--- src/rtl/park_pkg.sv ---
// Shared constants and helpers for the multi-lane parking occupancy controller.
package park_pkg;

    localparam int CAPACITY_DEF = 10;
    localparam int N_LANES_MIN  = 1;
    localparam int N_LANES_MAX  = 8;

    // Counts set bits of a lane vector zero-extended to the maximum lane count.
    function automatic logic [3:0] popcount(input logic [N_LANES_MAX-1:0] v);
        logic [3:0] n;
        n = '0;
        for (int unsigned i = 0; i < N_LANES_MAX; i++) begin
            n = n + {3'b000, v[i]};
        end
        return n;
    endfunction

endpackage

--- src/rtl/park_lane_grant.sv ---
// Combinational priority allocator: grants requesting lanes from index 0 upward
// until the available space is used up; remaining requesters are rejected.
module park_lane_grant #(
    parameter int N_LANES = 2,
    parameter int SPACE_W = 5
) (
    input  logic [N_LANES-1:0] req,
    input  logic [SPACE_W-1:0] space,
    output logic [N_LANES-1:0] grant,
    output logic [N_LANES-1:0] reject,
    output logic [SPACE_W-1:0] n_grant
);

    always_comb begin
        grant   = '0;
        reject  = '0;
        n_grant = '0;
        for (int unsigned i = 0; i < N_LANES; i++) begin
            if (req[i]) begin
                if (n_grant < space) begin
                    grant[i] = 1'b1;
                    n_grant  = n_grant + SPACE_W'(1);
                end else begin
                    reject[i] = 1'b1;
                end
            end
        end
    end

endmodule

--- src/rtl/park_occupancy_ctrl.sv ---
// Lot occupancy tracker for N entry and N exit lanes with registered status flags,
// sticky exit-underflow error and a wrapping granted-entries statistic.
module park_occupancy_ctrl
    import park_pkg::*;
#(
    parameter int CAPACITY    = CAPACITY_DEF,
    parameter int N_LANES     = 2,
    parameter int CNT_W       = $clog2(CAPACITY + 1),
    parameter int ALMOST_FULL = CAPACITY - 2,
    parameter int STAT_W      = 16
) (
    input  logic               clk,
    input  logic               rst,
    input  logic [N_LANES-1:0] car_in,
    input  logic [N_LANES-1:0] car_out,
    input  logic               load_en,
    input  logic [CNT_W-1:0]   load_val,
    output logic [CNT_W-1:0]   count,
    output logic [CNT_W-1:0]   free,
    output logic               full,
    output logic               empty,
    output logic               almost_full,
    output logic [N_LANES-1:0] in_grant,
    output logic [N_LANES-1:0] in_reject,
    output logic               out_err,
    output logic [STAT_W-1:0]  total_in
);

    // Wide enough for CAPACITY plus a full lane popcount without wrapping.
    localparam int SUM_W = (CNT_W + 1 > 4) ? CNT_W + 1 : 4;
    typedef logic [SUM_W-1:0] sum_t;

    sum_t               c_ext, n_out, a_out, space, a_in, load_sat, nxt_ext;
    logic               underflow;
    logic [N_LANES-1:0] req_eff, alloc_grant, alloc_reject;
    logic [N_LANES-1:0] nxt_grant, nxt_reject;
    logic [CNT_W-1:0]   nxt_cnt;

    always_comb begin
        c_ext     = sum_t'(count);
        n_out     = sum_t'(popcount(N_LANES_MAX'(car_out)));
        underflow = n_out > c_ext;
        a_out     = underflow ? c_ext : n_out;
        space     = sum_t'(CAPACITY) - c_ext + a_out;
        load_sat  = (sum_t'(load_val) > sum_t'(CAPACITY)) ? sum_t'(CAPACITY) : sum_t'(load_val);
        req_eff   = load_en ? '0 : car_in;
    end

    park_lane_grant #(
        .N_LANES(N_LANES),
        .SPACE_W(SUM_W)
    ) u_grant (
        .req    (req_eff),
        .space  (space),
        .grant  (alloc_grant),
        .reject (alloc_reject),
        .n_grant(a_in)
    );

    // A maintenance preset overrides every car event and refuses all requests.
    always_comb begin
        if (load_en) begin
            nxt_ext    = load_sat;
            nxt_grant  = '0;
            nxt_reject = car_in;
        end else begin
            nxt_ext    = c_ext - a_out + a_in;
            nxt_grant  = alloc_grant;
            nxt_reject = alloc_reject;
        end
        nxt_cnt = CNT_W'(nxt_ext);
    end

    always_ff @(posedge clk or posedge rst) begin
        if (rst) begin
            count       <= '0;
            free        <= CNT_W'(CAPACITY);
            full        <= 1'b0;
            empty       <= 1'b1;
            almost_full <= (ALMOST_FULL <= 0);
            in_grant    <= '0;
            in_reject   <= '0;
            out_err     <= 1'b0;
            total_in    <= '0;
        end else begin
            count       <= nxt_cnt;
            free        <= CNT_W'(CAPACITY) - nxt_cnt;
            full        <= (nxt_ext == sum_t'(CAPACITY));
            empty       <= (nxt_ext == '0);
            almost_full <= (int'(nxt_ext) >= ALMOST_FULL);
            in_grant    <= nxt_grant;
            in_reject   <= nxt_reject;
            if (!load_en) begin
                if (underflow) begin
                    out_err <= 1'b1;
                end
                total_in <= total_in + STAT_W'(a_in);
            end
        end
    end

endmodule

--- config.mk ---
export PLATFORM = asap7
export DESIGN_NAME = park_occupancy_ctrl
export DESIGN_NICKNAME = d
export VERILOG_FILES = /design/src/rtl/park_pkg.sv /design/src/rtl/park_lane_grant.sv /design/src/rtl/park_occupancy_ctrl.sv
export SDC_FILE = /design/constraint.sdc
export NUM_CORES = 1
export LEC_CHECK = 0
export BUFFER_PORTS_ARGS = -buffer_cell BUFx2_ASAP7_75t_R
export CORE_MARGIN = 1
export CORE_UTILIZATION = 55
export CORNER = TC
export DETAILED_ROUTE_END_ITERATION = 16
export PLACE_DENSITY = 0.8
export REMOVE_ABC_BUFFERS = 1
export SYNTH_ARGS = -nofsm -noshare
export SYNTH_HDL_FRONTEND = slang
export SYNTH_SLANG_ARGS = --single-unit
--- constraint.sdc ---
# times in ps, capacitances in fF
create_clock -name clk -period 500 [get_ports clk]
set_input_delay 75 -clock clk [delete_from_list [all_inputs] [get_ports clk]]
set_output_delay 75 -clock clk [all_outputs]
set_load 1 [all_outputs]
# --- Word level (Yosys, flattened, before mapping) ---
# Cells that the tools add are included.
# W data, S select, Z words.
totals:
  ff_bits: 32
  in_bits: 11
  output_inout_bits: 32
  elab_cells: 44
classes:
  addsub: 8
  n_lt_le_gt_ge: 5
  eq_ne: 1
  mux: 18
  bitwise_logic: 1
  reduce_logical: 2
op_table:
  columns: ["cell", "count"]
  rows:
  - ["$mux W5", 4]
  - ["$add A16 B5 Y16", 1]
  - ["$mux W1", 9]
  - ["$mux W4", 2]
  - ["$mux W2", 3]
  - ["$add A5 B1 Y5 const B", 1]
  - ["$add A5 B4 Y5", 1]
  - ["$add A5 B5 Y5", 1]
  - ["$eq A5 B4 Y1 const B", 1]
  - ["$ge A5 B4 Y1 const B", 1]
  - ["$logic_not A5 Y1", 1]
  - ["$lt A1 B5 Y1 const A", 1]
  - ["$lt A5 B5 Y1", 1]
  - ["$sub A4 B4 Y5", 1]
  - ["$sub A4 B4 Y5 const A", 1]
  - ["$gt A2 B4 Y1", 1]
  - ["$gt A4 B4 Y1 const B", 1]
  - ["$sub A4 B4 Y4 const A", 1]
  - ["$add A1 B1 Y2", 1]
  - ["$reduce_and A2 Y1", 1]
  - ["$not A1 Y1", 1]

# --- Depth between registers and ports, before layout ---
# Gate-level depths: netlist of run 1.
depth:
  word_depth: 13
  depth_mapped: 15
  mapped_depth_nobuf: 12

# --- Hierarchy ---
# From an unflattened synthesis of run 1, not the netlist that was laid out.
unflattened:
  hier_cells: 214
  hier_area_um2: 28.854
modules_own_cells:
  columns: ["mod", "n_inst", "cells_each", "area_each_um2", "seq_area_each_um2"]
  rows:
  - ["park_occupancy_ctrl", 1, 199, 27.600, 11.751]
  - ["park_lane_grant", 1, 15, 1.254, 0.000]

# --- Worst setup path before layout of run 1 ---
# Ideal clock, no wire load.
synth_timing:
  path_type: "in2reg"
  start: "in load_en"
  end: "reg free[3]"
  setup_ps: 18.9
  t_arrival_ps: 461.5
  required_time_ps: 481.1
  path_slack_ps: 19.6
  path_stages: 14
  n_path_buf: 3
  cell_sequence: "BUFx3 > INVx1 > OA21x2 > AND3x1 > AO21x1 > BUFx3 > AOI21x1 > FAx1 > XNOR2x2 > XNOR2x2 > AO21x1 > BUFx2 > AO21x1 > XOR2x2"
synth_between:
  elab_chain_cells: 8
  elab_cells_between_ends: 9
  classes_between: "add/sub: 3; order compare: 1; mux: 5"
synth_lines:
  columns: ["element", "line_no", "text"]
  rows:
  - ["start: declaration", "park_occupancy_ctrl.sv:16", "input logic load_en,"]
  - ["$mux W2", "park_occupancy_ctrl.sv:46", "req_eff = load_en ? '0 : car_in;"]
  - ["$mux W5", "park_lane_grant.sv:19", "if (req[i]) begin"]
  - ["$add A5 B1 Y5 or $lt A5 B5 Y1 (tied branches)", "park_lane_grant.sv:22, park_lane_grant.sv:20", null]
  - ["$mux W5", "park_lane_grant.sv:20", "if (n_grant < space) begin"]
  - ["$mux W5", "park_lane_grant.sv:19", null]
  - ["$add A5 B5 Y5", "park_occupancy_ctrl.sv:67", "nxt_ext = c_ext - a_out + a_in;"]
  - ["$mux W5 *", "park_occupancy_ctrl.sv:62", "if (load_en) begin"]
  - ["named net nxt_ext[2]", "park_occupancy_ctrl.sv:33", "sum_t c_ext, n_out, a_out, space, a_in, load_sat, nxt_ext;"]
  - ["$sub A4 B4 Y4 *", "park_occupancy_ctrl.sv:87", "free <= CNT_W'(CAPACITY) - nxt_cnt;"]
  - ["end signal: assignment", "park_occupancy_ctrl.sv:77", "free <= CNT_W'(CAPACITY);"]
  - ["end signal: assignment", "park_occupancy_ctrl.sv:87", null]
  - ["end: declaration", "park_occupancy_ctrl.sv:19", "output logic [CNT_W-1:0] free,"]
# Mark *: on every way through the listed nets, which the timed path passes. The rest lies on a longest branch.
# A chain may end at the register's enable or synchronous reset.

# --- Final worst setup path of run 1 ---
layout_timing:
  start: "reg count[1]"
  end: "reg free[3]"
layout_between:
  elab_chain_cells: 12
  elab_cells_between_ends: 15
  classes_between: "add/sub: 6; order compare: 3; mux: 6"
layout_lines:
  columns: ["element", "line_no", "text"]
  rows:
  - ["start: declaration", "park_occupancy_ctrl.sv:18", "output logic [CNT_W-1:0] count,"]
  - ["start signal: assignment", "park_occupancy_ctrl.sv:86", "count <= nxt_cnt;"]
  - ["$gt A2 B4 Y1", "park_occupancy_ctrl.sv:42", "underflow = n_out > c_ext;"]
  - ["$mux W4", "park_occupancy_ctrl.sv:43", "a_out = underflow ? c_ext : n_out;"]
  - ["$add A5 B4 Y5", "park_occupancy_ctrl.sv:44", "space = sum_t'(CAPACITY) - c_ext + a_out;"]
  - ["$lt A1 B5 Y1", "park_lane_grant.sv:20", null]
  - ["$mux W1", "park_lane_grant.sv:20", null]
  - ["$mux W5", "park_lane_grant.sv:19", null]
  - ["$add A5 B1 Y5 or $lt A5 B5 Y1 (tied branches)", "park_lane_grant.sv:22, park_lane_grant.sv:20", null]
  - ["$mux W5", "park_lane_grant.sv:20", null]
  - ["$mux W5", "park_lane_grant.sv:19", null]
  - ["$add A5 B5 Y5 *", "park_occupancy_ctrl.sv:67", null]
  - ["$mux W5 *", "park_occupancy_ctrl.sv:62", null]
  - ["$sub A4 B4 Y4 *", "park_occupancy_ctrl.sv:87", null]
# Every way passes the cells marked *; elsewhere a longest branch is shown, timed or not.

==> reports/qor.txt, run 1 <==
Total power -> 0.000347 W
Die H -> 9.31 um
Placed Area -> 34.7 um^2
Top-area cell type share of the netlist area -> 0.399
Number of nets in the layout -> 297
Worst path arrival time -> 512 ps
WP buf/inv -> 2
Final std cells w/o fill -> 337
Post-synth top area cell -> DFFASRHQNx1
CTS Root Cell -> BUFx2
Top layer in use -> M5
Cell family with most CP delay -> compound AO/OA/AOI/OAI gates
CP cell instances -> INVx2 > AND4x1 > OA31x2 > OR2x2 > AO21x1 > BUFx3 > FAx1 > XNOR2x2 > XNOR2x2 > AO21x1 > AO21x1 > XOR2x2
Min-Delay Path Class -> input port to register
Width of the die -> 9.31 um
Critical path endpoint category -> register
Hpwl dp -> 384 um
Worst-skew pair later-pin latency -> 52 ps
Pleak -> 22.9 nW
Delay of the slowest critical-path stage -> 97 ps
Area delta synth->final -> 20.4%
Mean post-synth cell area -> 0.140 um^2
Combinational share of power -> 0.514
Crit path time final -> 473 ps
Slowest stage cell, crit path -> DFFASRHQNx1
Ratio of total power to cell area -> 9810 nW/um^2
Maximum vdd ir drop -> 2120 uV
Fmax -> 2110 MHz
Cells after DPL -> 329
Yosys warning count -> 1
Area occupied by multi-input gates -> 14.6 um^2
Core area -> 50.8 um^2
Cts hold-fix bufs -> 0
Final TNS setup -> 0 ps
Fin. Hold Viols -> 0
Worst relative slew slack -> 0.694
Antenna fix cells -> 0
Most used DFF post-synth -> DFFASRHQNx1
Worst-case clock skew -> 5.46 ps
DR iter-0 viols -> 23
CP required -> 538 ps
Sw power -> 0.000135 W
GPL Wtd Cong -> 0.517
Total CTS buffers -> 5
Status -> completed
Pint -> 0.000212 W
M2 Wirelength -> 168 um
Period utilization -> 0.946
FILL cells -> 310
Grt ovf -> 0
Clk slew on worst S/H paths -> 31 ps
Synth area leaders -> DFFASRHQNx1 (40%), XNOR2x2 (8.7%), INVx1 (5.6%)
Clock power frac -> 0.138
Via-to-Cell Ratio -> 5.93
Clk sinks -> 31
Clk buf depth -> 2
Final Max Tran Viols -> 0
Yosys cell types -> 33
# resized after CTS -> 0
Largest net degree at the start of global routing -> 32
DR WL/cell -> 1.40 um
I/O Buffers -> 42
Util after Layout -> 0.697
Cells after synthesis -> 210
Htree depth -> 2
Crit-path max FO -> 9
Register area -> 11.8 um^2
Post-CTS Setup Inserts -> 0
Max Cap Viol -> 0
Total GRT Usage -> 0.0728
I/O pins -> 43
Switching share of power -> 0.390
DR WL M3 -> 229 um
RSZ-0062 raised after global routing -> false
Number of cell rows -> 26
ANT nets after route -> 0
Routed length on M4 -> 47 um
Sequential Power Share -> 0.349
Worst Max-Slew Pin Slew -> 97.8 ps
Startpoint types -> register
Drt drc -> 0
Pre-antenna DRT Iters -> 2
Via count -> 1998
Crit Path Class -> register to register
Seq/Total Area, Yosys -> 0.399
Layout cell share with drive strength beyond 1 -> 0.361
Most frequent CP cell -> AO21x1
Die area -> 86.8 um^2
Post-synth ARST share -> 1.00
Seq cells post-synth -> 31
CTS tree -> done
First-pass GRT wire length -> 818 um
Final setup violating endpoints -> 0
Vias in the first global route -> 1850
Final Cell Area -> 35.4 um^2
Post-synthesis cell area -> 29.4 um^2
Initial Utilization -> 0.579
Drt total wl -> 471 um
==> through the flow <==
step | worst slack (ps) | hold slack, ps
6_report | 26.8 | 42.3
5_1_grt | 12.9 | 39.8
4_1_cts | 28.7 | 41.3
3_5_place_dp | 11.6 | 55.9
3_3_place_gp | 16.3 | 55.4
2_1_floorplan | 15.5 | 53.4
==> final cells by class <==
cell class                 count  share of cell area
clock buffer                   7              0.0181
clock inverter                 1             0.00247
inverter                      40              0.0506
multi-input combinational    126               0.412
sequential                    31               0.332
tap                           52              0.0428
tie                           31              0.0383
timing repair buffer          49               0.104
==> metal layers <==
metal / global-route usage / vias up
M7: 0 / -
M6: 0 / 0
M5: 0.0352 / 0
M4: 0.0211 / 27
M3: 0.141 / 134
M2: 0.161 / 1051
M1: - / 786
==> registers in the layout, summed over array words and instances (netlist names) <==
register / flops
out_err: 1
almost_full: 1
in_grant: 2
free: 4
count: 3
full: 1
total_in: 16
empty: 1
in_reject: 2
==> cells in the mapped netlist (3+ instances only) <==
library cell	count
AND3x1	9
OR5x1	6
NAND2x1	11
BUFx3	3
OA31x2	3
OR3x1	6
OR2x2	5
NOR2x1	10
BUFx6f	3
AND4x1	5
NOR3x1	4
BUFx2	4
INVx1	38
OAI21x1	6
AOI21x1	5
NAND3x1	4
AO21x1	7
XNOR2x2	16
AND2x2	10
OA21x2	5
DFFASRHQNx1	31
OR4x1	4
==> power groups by stage <==
stage               registers [W]  clock network (W)  logic, W
floorplan                0.000124                  0  0.000132
global placement         0.000123                  0  0.000178
detailed placement       0.000124                  0  0.000179
CTS                      0.000121          0.0000481  0.000180
global route             0.000124          0.0000505  0.000188
finish                   0.000121          0.0000478  0.000178
==> final timing paths <==
kind | end | slack [ps] | startpoint | cells past startpoint
worst min register to register | out_err$_DFFE_PP0P_ | 54 | out_err$_DFFE_PP0P_ | 1
worst max-delay path | free[3]$_DFF_PP1_ | 27 | count[1]$_DFF_PP0_ | 12
min in group asynchronous | total_in[15]$_DFFE_PP0N_ | 50 | rst | 3
worst max register to register | free[3]$_DFF_PP1_ | 27 | count[1]$_DFF_PP0_ | 12
worst min-delay path | in_reject[1]$_DFF_PP0_ | 42 | car_in[1] | 2
max in group asynchronous | free[3]$_DFF_PP1_ | 396 | rst | 3
==> cells by family after synthesis <==
logic type / share of synthesized area
compound gates: 0.124
fa+ha+maj: 0.0183
other cells: 0.00149
simple gates: 0.250
flops: 0.399
xor+xnor: 0.104
buf+inv: 0.103
==> layout by cell type (no fill, tap or decap), drive strengths merged, types with 3 or more instances in the layout <==
cell type	instances
AOI21	5
NAND2	11
OA21	5
AND2	10
OR4	4
OR3	6
NOR2	10
OR2	5
OR5	6
AND3	9
XNOR2	17
AND4	5
NAND3	4
AO21	7
TIEHI	31
DFFASRHQN	31
NOR3	4
OAI21	6
INV	41
OA31	3
BUF	56
Note: power is estimated with default switching activity, not from simulation.
==> inputs of run 2 (changes only) <==
--- a/config.mk
+++ b/config.mk
@@ -10,8 +10,10 @@
 export CORE_UTILIZATION = 55
 export CORNER = TC
 export DETAILED_ROUTE_END_ITERATION = 16
-export PLACE_DENSITY = 0.8
+export PLACE_DENSITY_LB_ADDON = 0.12
 export REMOVE_ABC_BUFFERS = 1
 export SYNTH_ARGS = -nofsm -noshare
 export SYNTH_HDL_FRONTEND = slang
+export SYNTH_HIERARCHICAL = 1
+export SYNTH_MINIMUM_KEEP_SIZE = 0
 export SYNTH_SLANG_ARGS = --single-unit
==> reports/qor.txt, run 2 <==
Area delta synth->final -> 35.6% (was 20.4%)
Hpwl dp -> 410 um (was 384 um)
Period utilization -> 1.43 (was 0.946)
DR WL/cell -> 1.34 um (was 1.40 um)
Drt total wl -> 511 um (was 471 um)
Top-area cell type share of the netlist area -> 0.407 (was 0.399)
Cts hold-fix bufs -> 0 (unchanged)
Most common cell after layout, fill and taps aside -> BUFx2 (unchanged)
CP required -> 532 ps (was 538 ps)
M2 Resource Use GR -> 0.157 (was 0.161)
Pint -> 0.000316 W (was 0.000212 W)
Worst relative slew slack -> 0.599 (was 0.694)
Status -> finished with violations (was completed)
Most used DFF post-synth -> DFFASRHQNx1 (unchanged)
CTS Root Cell -> BUFx2 (unchanged)
Grt ovf -> 0 (unchanged)
Post-synth top area cell -> DFFASRHQNx1 (unchanged)
Mean post-synth cell area -> 0.135 um^2 (was 0.140 um^2)
Startpoint types -> register (unchanged)
Worst Max-Slew Pin Slew -> 128 ps (was 97.8 ps)
CTS tree -> done (unchanged)
ANT nets after route -> 0 (unchanged)
Post-synth ARST share -> 1.00 (unchanged)
Initial Utilization -> 0.572 (was 0.579)
Via-to-Cell Ratio -> 5.46 (was 5.93)
Clk buf depth -> 2 (unchanged)
Combinational share of power -> 0.648 (was 0.514)
Count leader, synth -> INVx1 (unchanged)
Crit path time final -> 713 ps (was 473 ps)
Clk slew on worst S/H paths -> 30 ps (was 31 ps)
Crit Path Class -> register to register (unchanged)
Worst-skew pair later-pin latency -> 51 ps (was 52 ps)
Total CTS buffers -> 5 (unchanged)
Most frequent cells in the layout -> BUFx2 (47), INVx1 (46), BUFx3 (42) (was BUFx2 (48), INVx1 (38), DFFASRHQNx1 (31), TIEHIx1 (31), XNOR2x2 (16))
Max Cap Viol -> 0 (unchanged)
I/O pins -> 43 (unchanged)
I/O Buffers -> 42 (unchanged)
Largest register FFs -> 16 (unchanged)
Pre-antenna DRT Iters -> 4 (was 2)
Core area -> 50.4 um^2 (was 50.8 um^2)
RSZ-0062 raised after global routing -> true (was false)
Register area -> 11.8 um^2 (unchanged)
GRT M4 Usage -> 0.0279 (was 0.0211)
Htree depth -> 2 (unchanged)
Via count -> 2080 (was 1998)
Post-synthesis cell area -> 28.9 um^2 (was 29.4 um^2)
First-pass GRT wire length -> 833 um (was 818 um)
Antenna fix cells -> 0 (unchanged)
DR iter-0 viols -> 33 (was 23)
Die H -> 9.24 um (was 9.31 um)
Number of cell rows -> 26 (unchanged)
Cells after synthesis -> 214 (was 210)
Fin. Hold Viols -> 0 (unchanged)
Min-Delay Path Class -> input port to register (unchanged)
Commonest cells in the netlist -> INVx1 (47), DFFASRHQNx1 (31), AND2x2 (17), XNOR2x2 (17), NAND2x1 (14) (was INVx1 (38), DFFASRHQNx1 (31), XNOR2x2 (16))
Vias in the first global route -> 1980 (was 1850)
Width of the die -> 9.24 um (was 9.31 um)
Final setup violating endpoints -> 24 (was 0)
Crit-path max FO -> 2 (was 9)
Clk sinks -> 31 (unchanged)
Hold WS -> 41.8 ps (was 42.3 ps)
Post-route setup slack -> -213 ps (was 26.8 ps)
Seq/Total Area, Yosys -> 0.407 (was 0.399)
GR peak layer -> M2 (unchanged)
Layout cell share with drive strength beyond 1 -> 0.444 (was 0.361)
Die area -> 85.4 um^2 (was 86.8 um^2)
Total GRT Usage -> 0.0749 (was 0.0728)
Sw power -> 0.000187 W (was 0.000135 W)
Yosys cell types -> 30 (was 33)
Biggest regs -> total_in (16), free (4), count (3) (unchanged)
Synth area leaders -> DFFASRHQNx1 (41%), XNOR2x2 (9.4%), INVx1 (7.1%) (was DFFASRHQNx1 (40%), XNOR2x2 (8.7%), INVx1 (5.6%))
Worst path arrival time -> 745 ps (was 512 ps)
Fmax -> 1400 MHz (was 2110 MHz)
Sequential Power Share -> 0.249 (was 0.349)
Clock power frac -> 0.102 (was 0.138)
Maximum vdd ir drop -> 2910 uV (was 2120 uV)
M3 usage -> 0.152 (was 0.141)
Final Max Tran Viols -> 0 (unchanged)
Switching share of power -> 0.371 (was 0.390)
FILL cells -> 264 (was 310)
Largest net degree at the start of global routing -> 19 (was 32)
Final TNS setup -> -3194 ps (was 0 ps)
Critical path endpoint category -> register (unchanged)
Biggest register -> total_in (unchanged)
Ratio of total power to cell area -> 12900 nW/um^2 (was 9810 nW/um^2)
Seq cells post-synth -> 31 (unchanged)
Failing checks -> negative setup slack
Area occupied by multi-input gates -> 14.3 um^2 (was 14.6 um^2)
Number of nets in the layout -> 347 (was 297)
Drt drc -> 0 (unchanged)
GPL Wtd Cong -> 0.533 (was 0.517)
Worst-case clock skew -> 4.58 ps (was 5.46 ps)
Yosys warning count -> 33 (was 1)
Pleak -> 28.8 nW (was 22.9 nW)
run 2: cell count changes in the layout (fill, tap and decap cells not counted), moves of 4 or more:
cell and change:
AND2x2 +4, NOR3x1 -4, INVx1 +8, BUFx3 +35
NOR2x1 -6, AND3x1 -6, FAx1 +6, OR5x1 -4
run 2: cells by family (layout without fill, tap and decap cells):
group                    Yosys count  count (layout)  share of synthesized area
adder cells (fa/ha/maj)            9               9                     0.0611
flip-flops                        31              31                      0.407
AND/OR/NAND/NOR                   61              61                      0.194
AO/OA/AOI/OAI                     31              31                      0.115
other                              2              34                    0.00303
buffers and inverters             59             142                      0.102
XOR/XNOR                          21              21                      0.117
run 2: critical path, cell delays in order, from the launching register on:
cell	delay [ps]
DFFASRHQNx1	64
INVx1	16
AND2x4	24
FAx1	26
AND3x1	36
AOI21x1	14
OA21x2	22
FAx1	28
XOR2x2	32
OR4x1	42
AND3x2	24
AOI211x1	17
AND2x2	26
FAx1	17
INVx1	17
FAx1	19
INVx1	17
FAx1	19
INVx1	17
FAx1	22
OR4x1	45
OR3x1	34
OR3x1	32
OR4x1	43
OR2x2	28
XNOR2x1	12
run 2: area by class of cell:
type / count / share of cell area
Multi-Input combinational cell: 122 / 0.366
Sequential cell: 31 / 0.300
Timing Repair Buffer: 87 / 0.183
Inverter: 47 / 0.0529
Tap cell: 52 / 0.0388
Tie cell: 34 / 0.0380
Clock buffer: 7 / 0.0190
Clock inverter: 1 / 0.00186
run 2: repair_timing:
item	CTS	global route
gates resized for setup	6	4
setup endpoints to repair	24	24
pin swaps	18	11
setup buffers	10	6
endpoints found under the hold margin	0	0
run 2: final timing paths:
| path | slack (ps) | startpoint | cells after the start | to |
|---|---|---|---|---|
| max | -213 | free[0]$_DFF_PP0_ | 25 | total_in[15]$_DFFE_PP0N_ |
| max in group asynchronous | 339 | rst | 3 | empty$_DFF_PP1_ |
| min | 42 | load_val[3] | 2 | count[2]$_DFF_PP0_ |
| min reg2reg | 55 | out_err$_DFFE_PP0P_ | 1 | out_err$_DFFE_PP0P_ |
| min in group asynchronous | 49 | rst | 2 | total_in[0]$_DFFE_PP0N_ |
| max reg2reg | -213 | free[0]$_DFF_PP0_ | 25 | total_in[15]$_DFFE_PP0N_ |
run 2: metrics by stage:
stage | total power, W | instance area [um^2] | util | instances | worst slack, ps
after floorplan | 0.000341 | 29.4 | - | 234 | -330
after global placement | 0.000432 | 37.0 | 0.734 | 363 | -267
after detailed placement | 0.000435 | 37.0 | 0.734 | 363 | -282
after CTS | 0.000500 | 38.7 | 0.767 | 378 | -211
after global routing | 0.000522 | 39.1 | 0.776 | 381 | -237
final | 0.000503 | 39.1 | 0.776 | 381 | -213
run 2: power by group through the flow:
| stage | clock network [W] | logic (W) | registers, W |
|---|---|---|---|
| global route | 0.0000541 | 0.000341 | 0.000127 |
| finish | 0.0000515 | 0.000326 | 0.000125 |
| global placement | 0 | 0.000304 | 0.000128 |
| floorplan | 0 | 0.000209 | 0.000132 |
| detailed placement | 0 | 0.000307 | 0.000128 |
| CTS | 0.0000524 | 0.000322 | 0.000125 |
run 2: per-layer routing:
layer  vias to the layer above  wire length, um
M6                           0                0
M3                         112              260
M4                          28               49
M2                        1111              176
M7                           -                0
M1                         829                -
M5                           0               24
==> inputs of run 3 (changes only) <==
--- a/config.mk
+++ b/config.mk
@@ -12,6 +12,7 @@
 export DETAILED_ROUTE_END_ITERATION = 16
 export PLACE_DENSITY_LB_ADDON = 0.12
 export REMOVE_ABC_BUFFERS = 1
+export SETUP_SLACK_MARGIN = 40.0
 export SYNTH_ARGS = -nofsm -noshare
 export SYNTH_HDL_FRONTEND = slang
 export SYNTH_HIERARCHICAL = 1
==> reports/qor.txt, run 3 (synthesis results as in run 2) <==
Status -> finished with violations (unchanged)
Failing checks -> negative setup slack (unchanged)
Post-route setup slack -> -217 ps (was -213 ps)
Cells after DPL -> 363 (unchanged)
Total CTS buffers -> 5 (unchanged)
Critical path endpoint category -> register (unchanged)
Largest net degree at the start of global routing -> 19 (unchanged)
Fin. Hold Viols -> 0 (unchanged)
Hpwl dp -> 410 um (unchanged)
Biggest regs -> total_in (16), free (4), count (3) (unchanged)
Pre-antenna DRT Iters -> 2 (was 4)
Number of cell rows -> 26 (unchanged)
Cell family with most CP delay -> simple AND/OR/NAND/NOR gates (unchanged)
Most frequent cells in the layout -> BUFx2 (47), INVx1 (46), BUFx3 (42) (unchanged)
Via-to-Cell Ratio -> 5.66 (was 5.46)
Initial Utilization -> 0.572 (unchanged)
Dpl ws -> -282 ps (unchanged)
Most common cell after layout, fill and taps aside -> BUFx2 (unchanged)
GPL Wtd Cong -> 0.533 (unchanged)
Ratio of total power to cell area -> 13000 nW/um^2 (was 12900 nW/um^2)
Delay of the slowest critical-path stage -> 64 ps (about the same)
DR iter-0 viols -> 28 (was 33)
Worst Max-Slew Pin Slew -> 132 ps (was 128 ps)
Fmax -> 1390 MHz (was 1400 MHz)
Worst-skew pair later-pin latency -> 51 ps (about the same)
Worst path arrival time -> 750 ps (was 745 ps)
Core area -> 50.4 um^2 (unchanged)
CTS Root Cell -> BUFx2 (unchanged)
Number of nets in the layout -> 354 (was 347)
Total GRT Usage -> 0.0768 (was 0.0749)
Die area -> 85.4 um^2 (unchanged)
Clk sinks -> 31 (unchanged)
M2 Resource Use GR -> 0.161 (was 0.157)
Layout cell share with drive strength beyond 1 -> 0.455 (was 0.444)
ANT nets after route -> 0 (unchanged)
Startpoint types -> register (unchanged)
Crit path time final -> 717 ps (was 713 ps)
Antenna fix cells -> 0 (unchanged)
Htree depth -> 2 (unchanged)
Crit Path Class -> register to register (unchanged)
GR peak layer -> M2 (unchanged)
M3 usage -> 0.158 (was 0.152)
RSZ-0062 raised after global routing -> true (unchanged)
Largest register FFs -> 16 (unchanged)
First-pass GRT wire length -> 854 um (was 833 um)
Final Max Tran Viols -> 0 (unchanged)
Period utilization -> 1.43 (about the same)
Final setup violating endpoints -> 25 (was 24)
Total power -> 0.000523 W (was 0.000503 W)
Util after Layout -> 0.797 (was 0.776)
Most frequent CP cell -> FAx1 (unchanged)
Crit-path max FO -> 2 (unchanged)
Grt ovf -> 0 (unchanged)
Final std cells w/o fill -> 388 (was 381)
Hold WS -> 41.3 ps (was 41.8 ps)
Min-Delay Path Class -> input port to register (unchanged)
I/O pins -> 43 (unchanged)
CTS tree -> done (unchanged)
Biggest register -> total_in (unchanged)
Maximum vdd ir drop -> 3030 uV (was 2910 uV)
Drt total wl -> 541 um (was 511 um)
FILL cells -> 246 (was 264)
DR WL/cell -> 1.39 um (was 1.34 um)
Vias in the first global route -> 2006 (was 1980)
Max Cap Viol -> 0 (unchanged)
CP required -> 533 ps (was 532 ps)
Clk slew on worst S/H paths -> 32 ps (was 30 ps)
Via count -> 2196 (was 2080)
I/O Buffers -> 42 (unchanged)
Worst-case clock skew -> 4.68 ps (was 4.58 ps)
Slowest stage cell, crit path -> DFFASRHQNx1 (unchanged)
GRT M4 Usage -> 0.0274 (was 0.0279)
Pleak -> 30.6 nW (was 28.8 nW)
Area delta synth->final -> 39.3% (was 35.6%)
Drt drc -> 0 (unchanged)
Die H -> 9.24 um (unchanged)
Clk buf depth -> 2 (unchanged)
Worst relative slew slack -> 0.589 (was 0.599)
WP buf/inv -> 4 (unchanged)
Width of the die -> 9.24 um (unchanged)
run 3: power by group:
| part | switching (W) | leakage [nW] | total, W | internal [W] |
|---|---|---|---|---|
| combinational | 0.000149 | 24.3 | 0.000346 | 0.000197 |
| clock | 0.0000260 | 0.964 | 0.0000520 | 0.0000260 |
| sequential | 0.0000173 | 5.39 | 0.000125 | 0.000108 |
| total | 0.000192 | 30.6 | 0.000523 | 0.000331 |
run 3: final timing paths:
| kind | from | to | slack [ps] | cells after the start |
|---|---|---|---|---|
| max reg2reg | free[0]$_DFF_PP0_ | total_in[15]$_DFFE_PP0N_ | -217 | 25 |
| max | free[0]$_DFF_PP0_ | total_in[15]$_DFFE_PP0N_ | -217 | 25 |
| min reg2reg | out_err$_DFFE_PP0P_ | out_err$_DFFE_PP0P_ | 55 | 1 |
| min in group asynchronous | rst | total_in[0]$_DFFE_PP0N_ | 49 | 2 |
| max in group asynchronous | rst | empty$_DFF_PP1_ | 338 | 3 |
| min | load_val[3] | count[2]$_DFF_PP0_ | 41 | 2 |
run 3: final cells by class:
class / instances / area (um^2) / share of cell area
Clock buffer: 7 / 0.744 / 0.0185
Clock inverter: 1 / 0.0729 / 0.00181
Inverter: 47 / 2.07 / 0.0515
Multi-Input combinational cell: 122 / 14.4 / 0.357
Sequential cell: 31 / 11.8 / 0.292
Tap cell: 52 / 1.52 / 0.0377
Tie cell: 34 / 1.49 / 0.0370
Timing Repair Buffer: 94 / 8.19 / 0.204
run 3: metrics by stage:
stage | setup TNS (ps) | instance area (um^2)
finish | -3650 | 40.2
global route | -4144 | 40.2
CTS | -3289 | 39.2
detailed placement | -4537 | 37.0
global placement | -4213 | 37.0
floorplan | -4762 | 29.4
run 3: repair_timing:
item,in CTS,in global routing
gates resized for setup,13,7
endpoints found under the setup margin,26,26
setup buffers,10,7
hold buffers,0,0
pin swaps,19,6
run 3: worst reg2reg max path, stage by stage (launching register included):
cell and delay [ps]:
DFFASRHQNx1 64, INVx1 16, AND2x4 24, FAx1 26, AND3x1 36, AOI21x1 14
OA21x2 22, FAx1 28, XOR2x2 33, OR4x1 42, AND3x2 25, AOI211x1 19
AND2x2 27, FAx1 17, INVx1 17, FAx1 19, INVx1 17, FAx1 19
INVx1 17, FAx1 22, OR4x1 45, OR3x1 34, OR3x1 33, OR4x1 43
OR2x2 28, XNOR2x1 12
run 3: layer usage:
| metal | wire length (um) | vias to the layer above |
|---|---|---|
| M3 | 278 | 142 |
| M5 | 26 | 0 |
| M6 | 0 | 0 |
| M4 | 49 | 28 |
| M2 | 186 | 1183 |
| M7 | 0 | - |
| M1 | - | 843 |
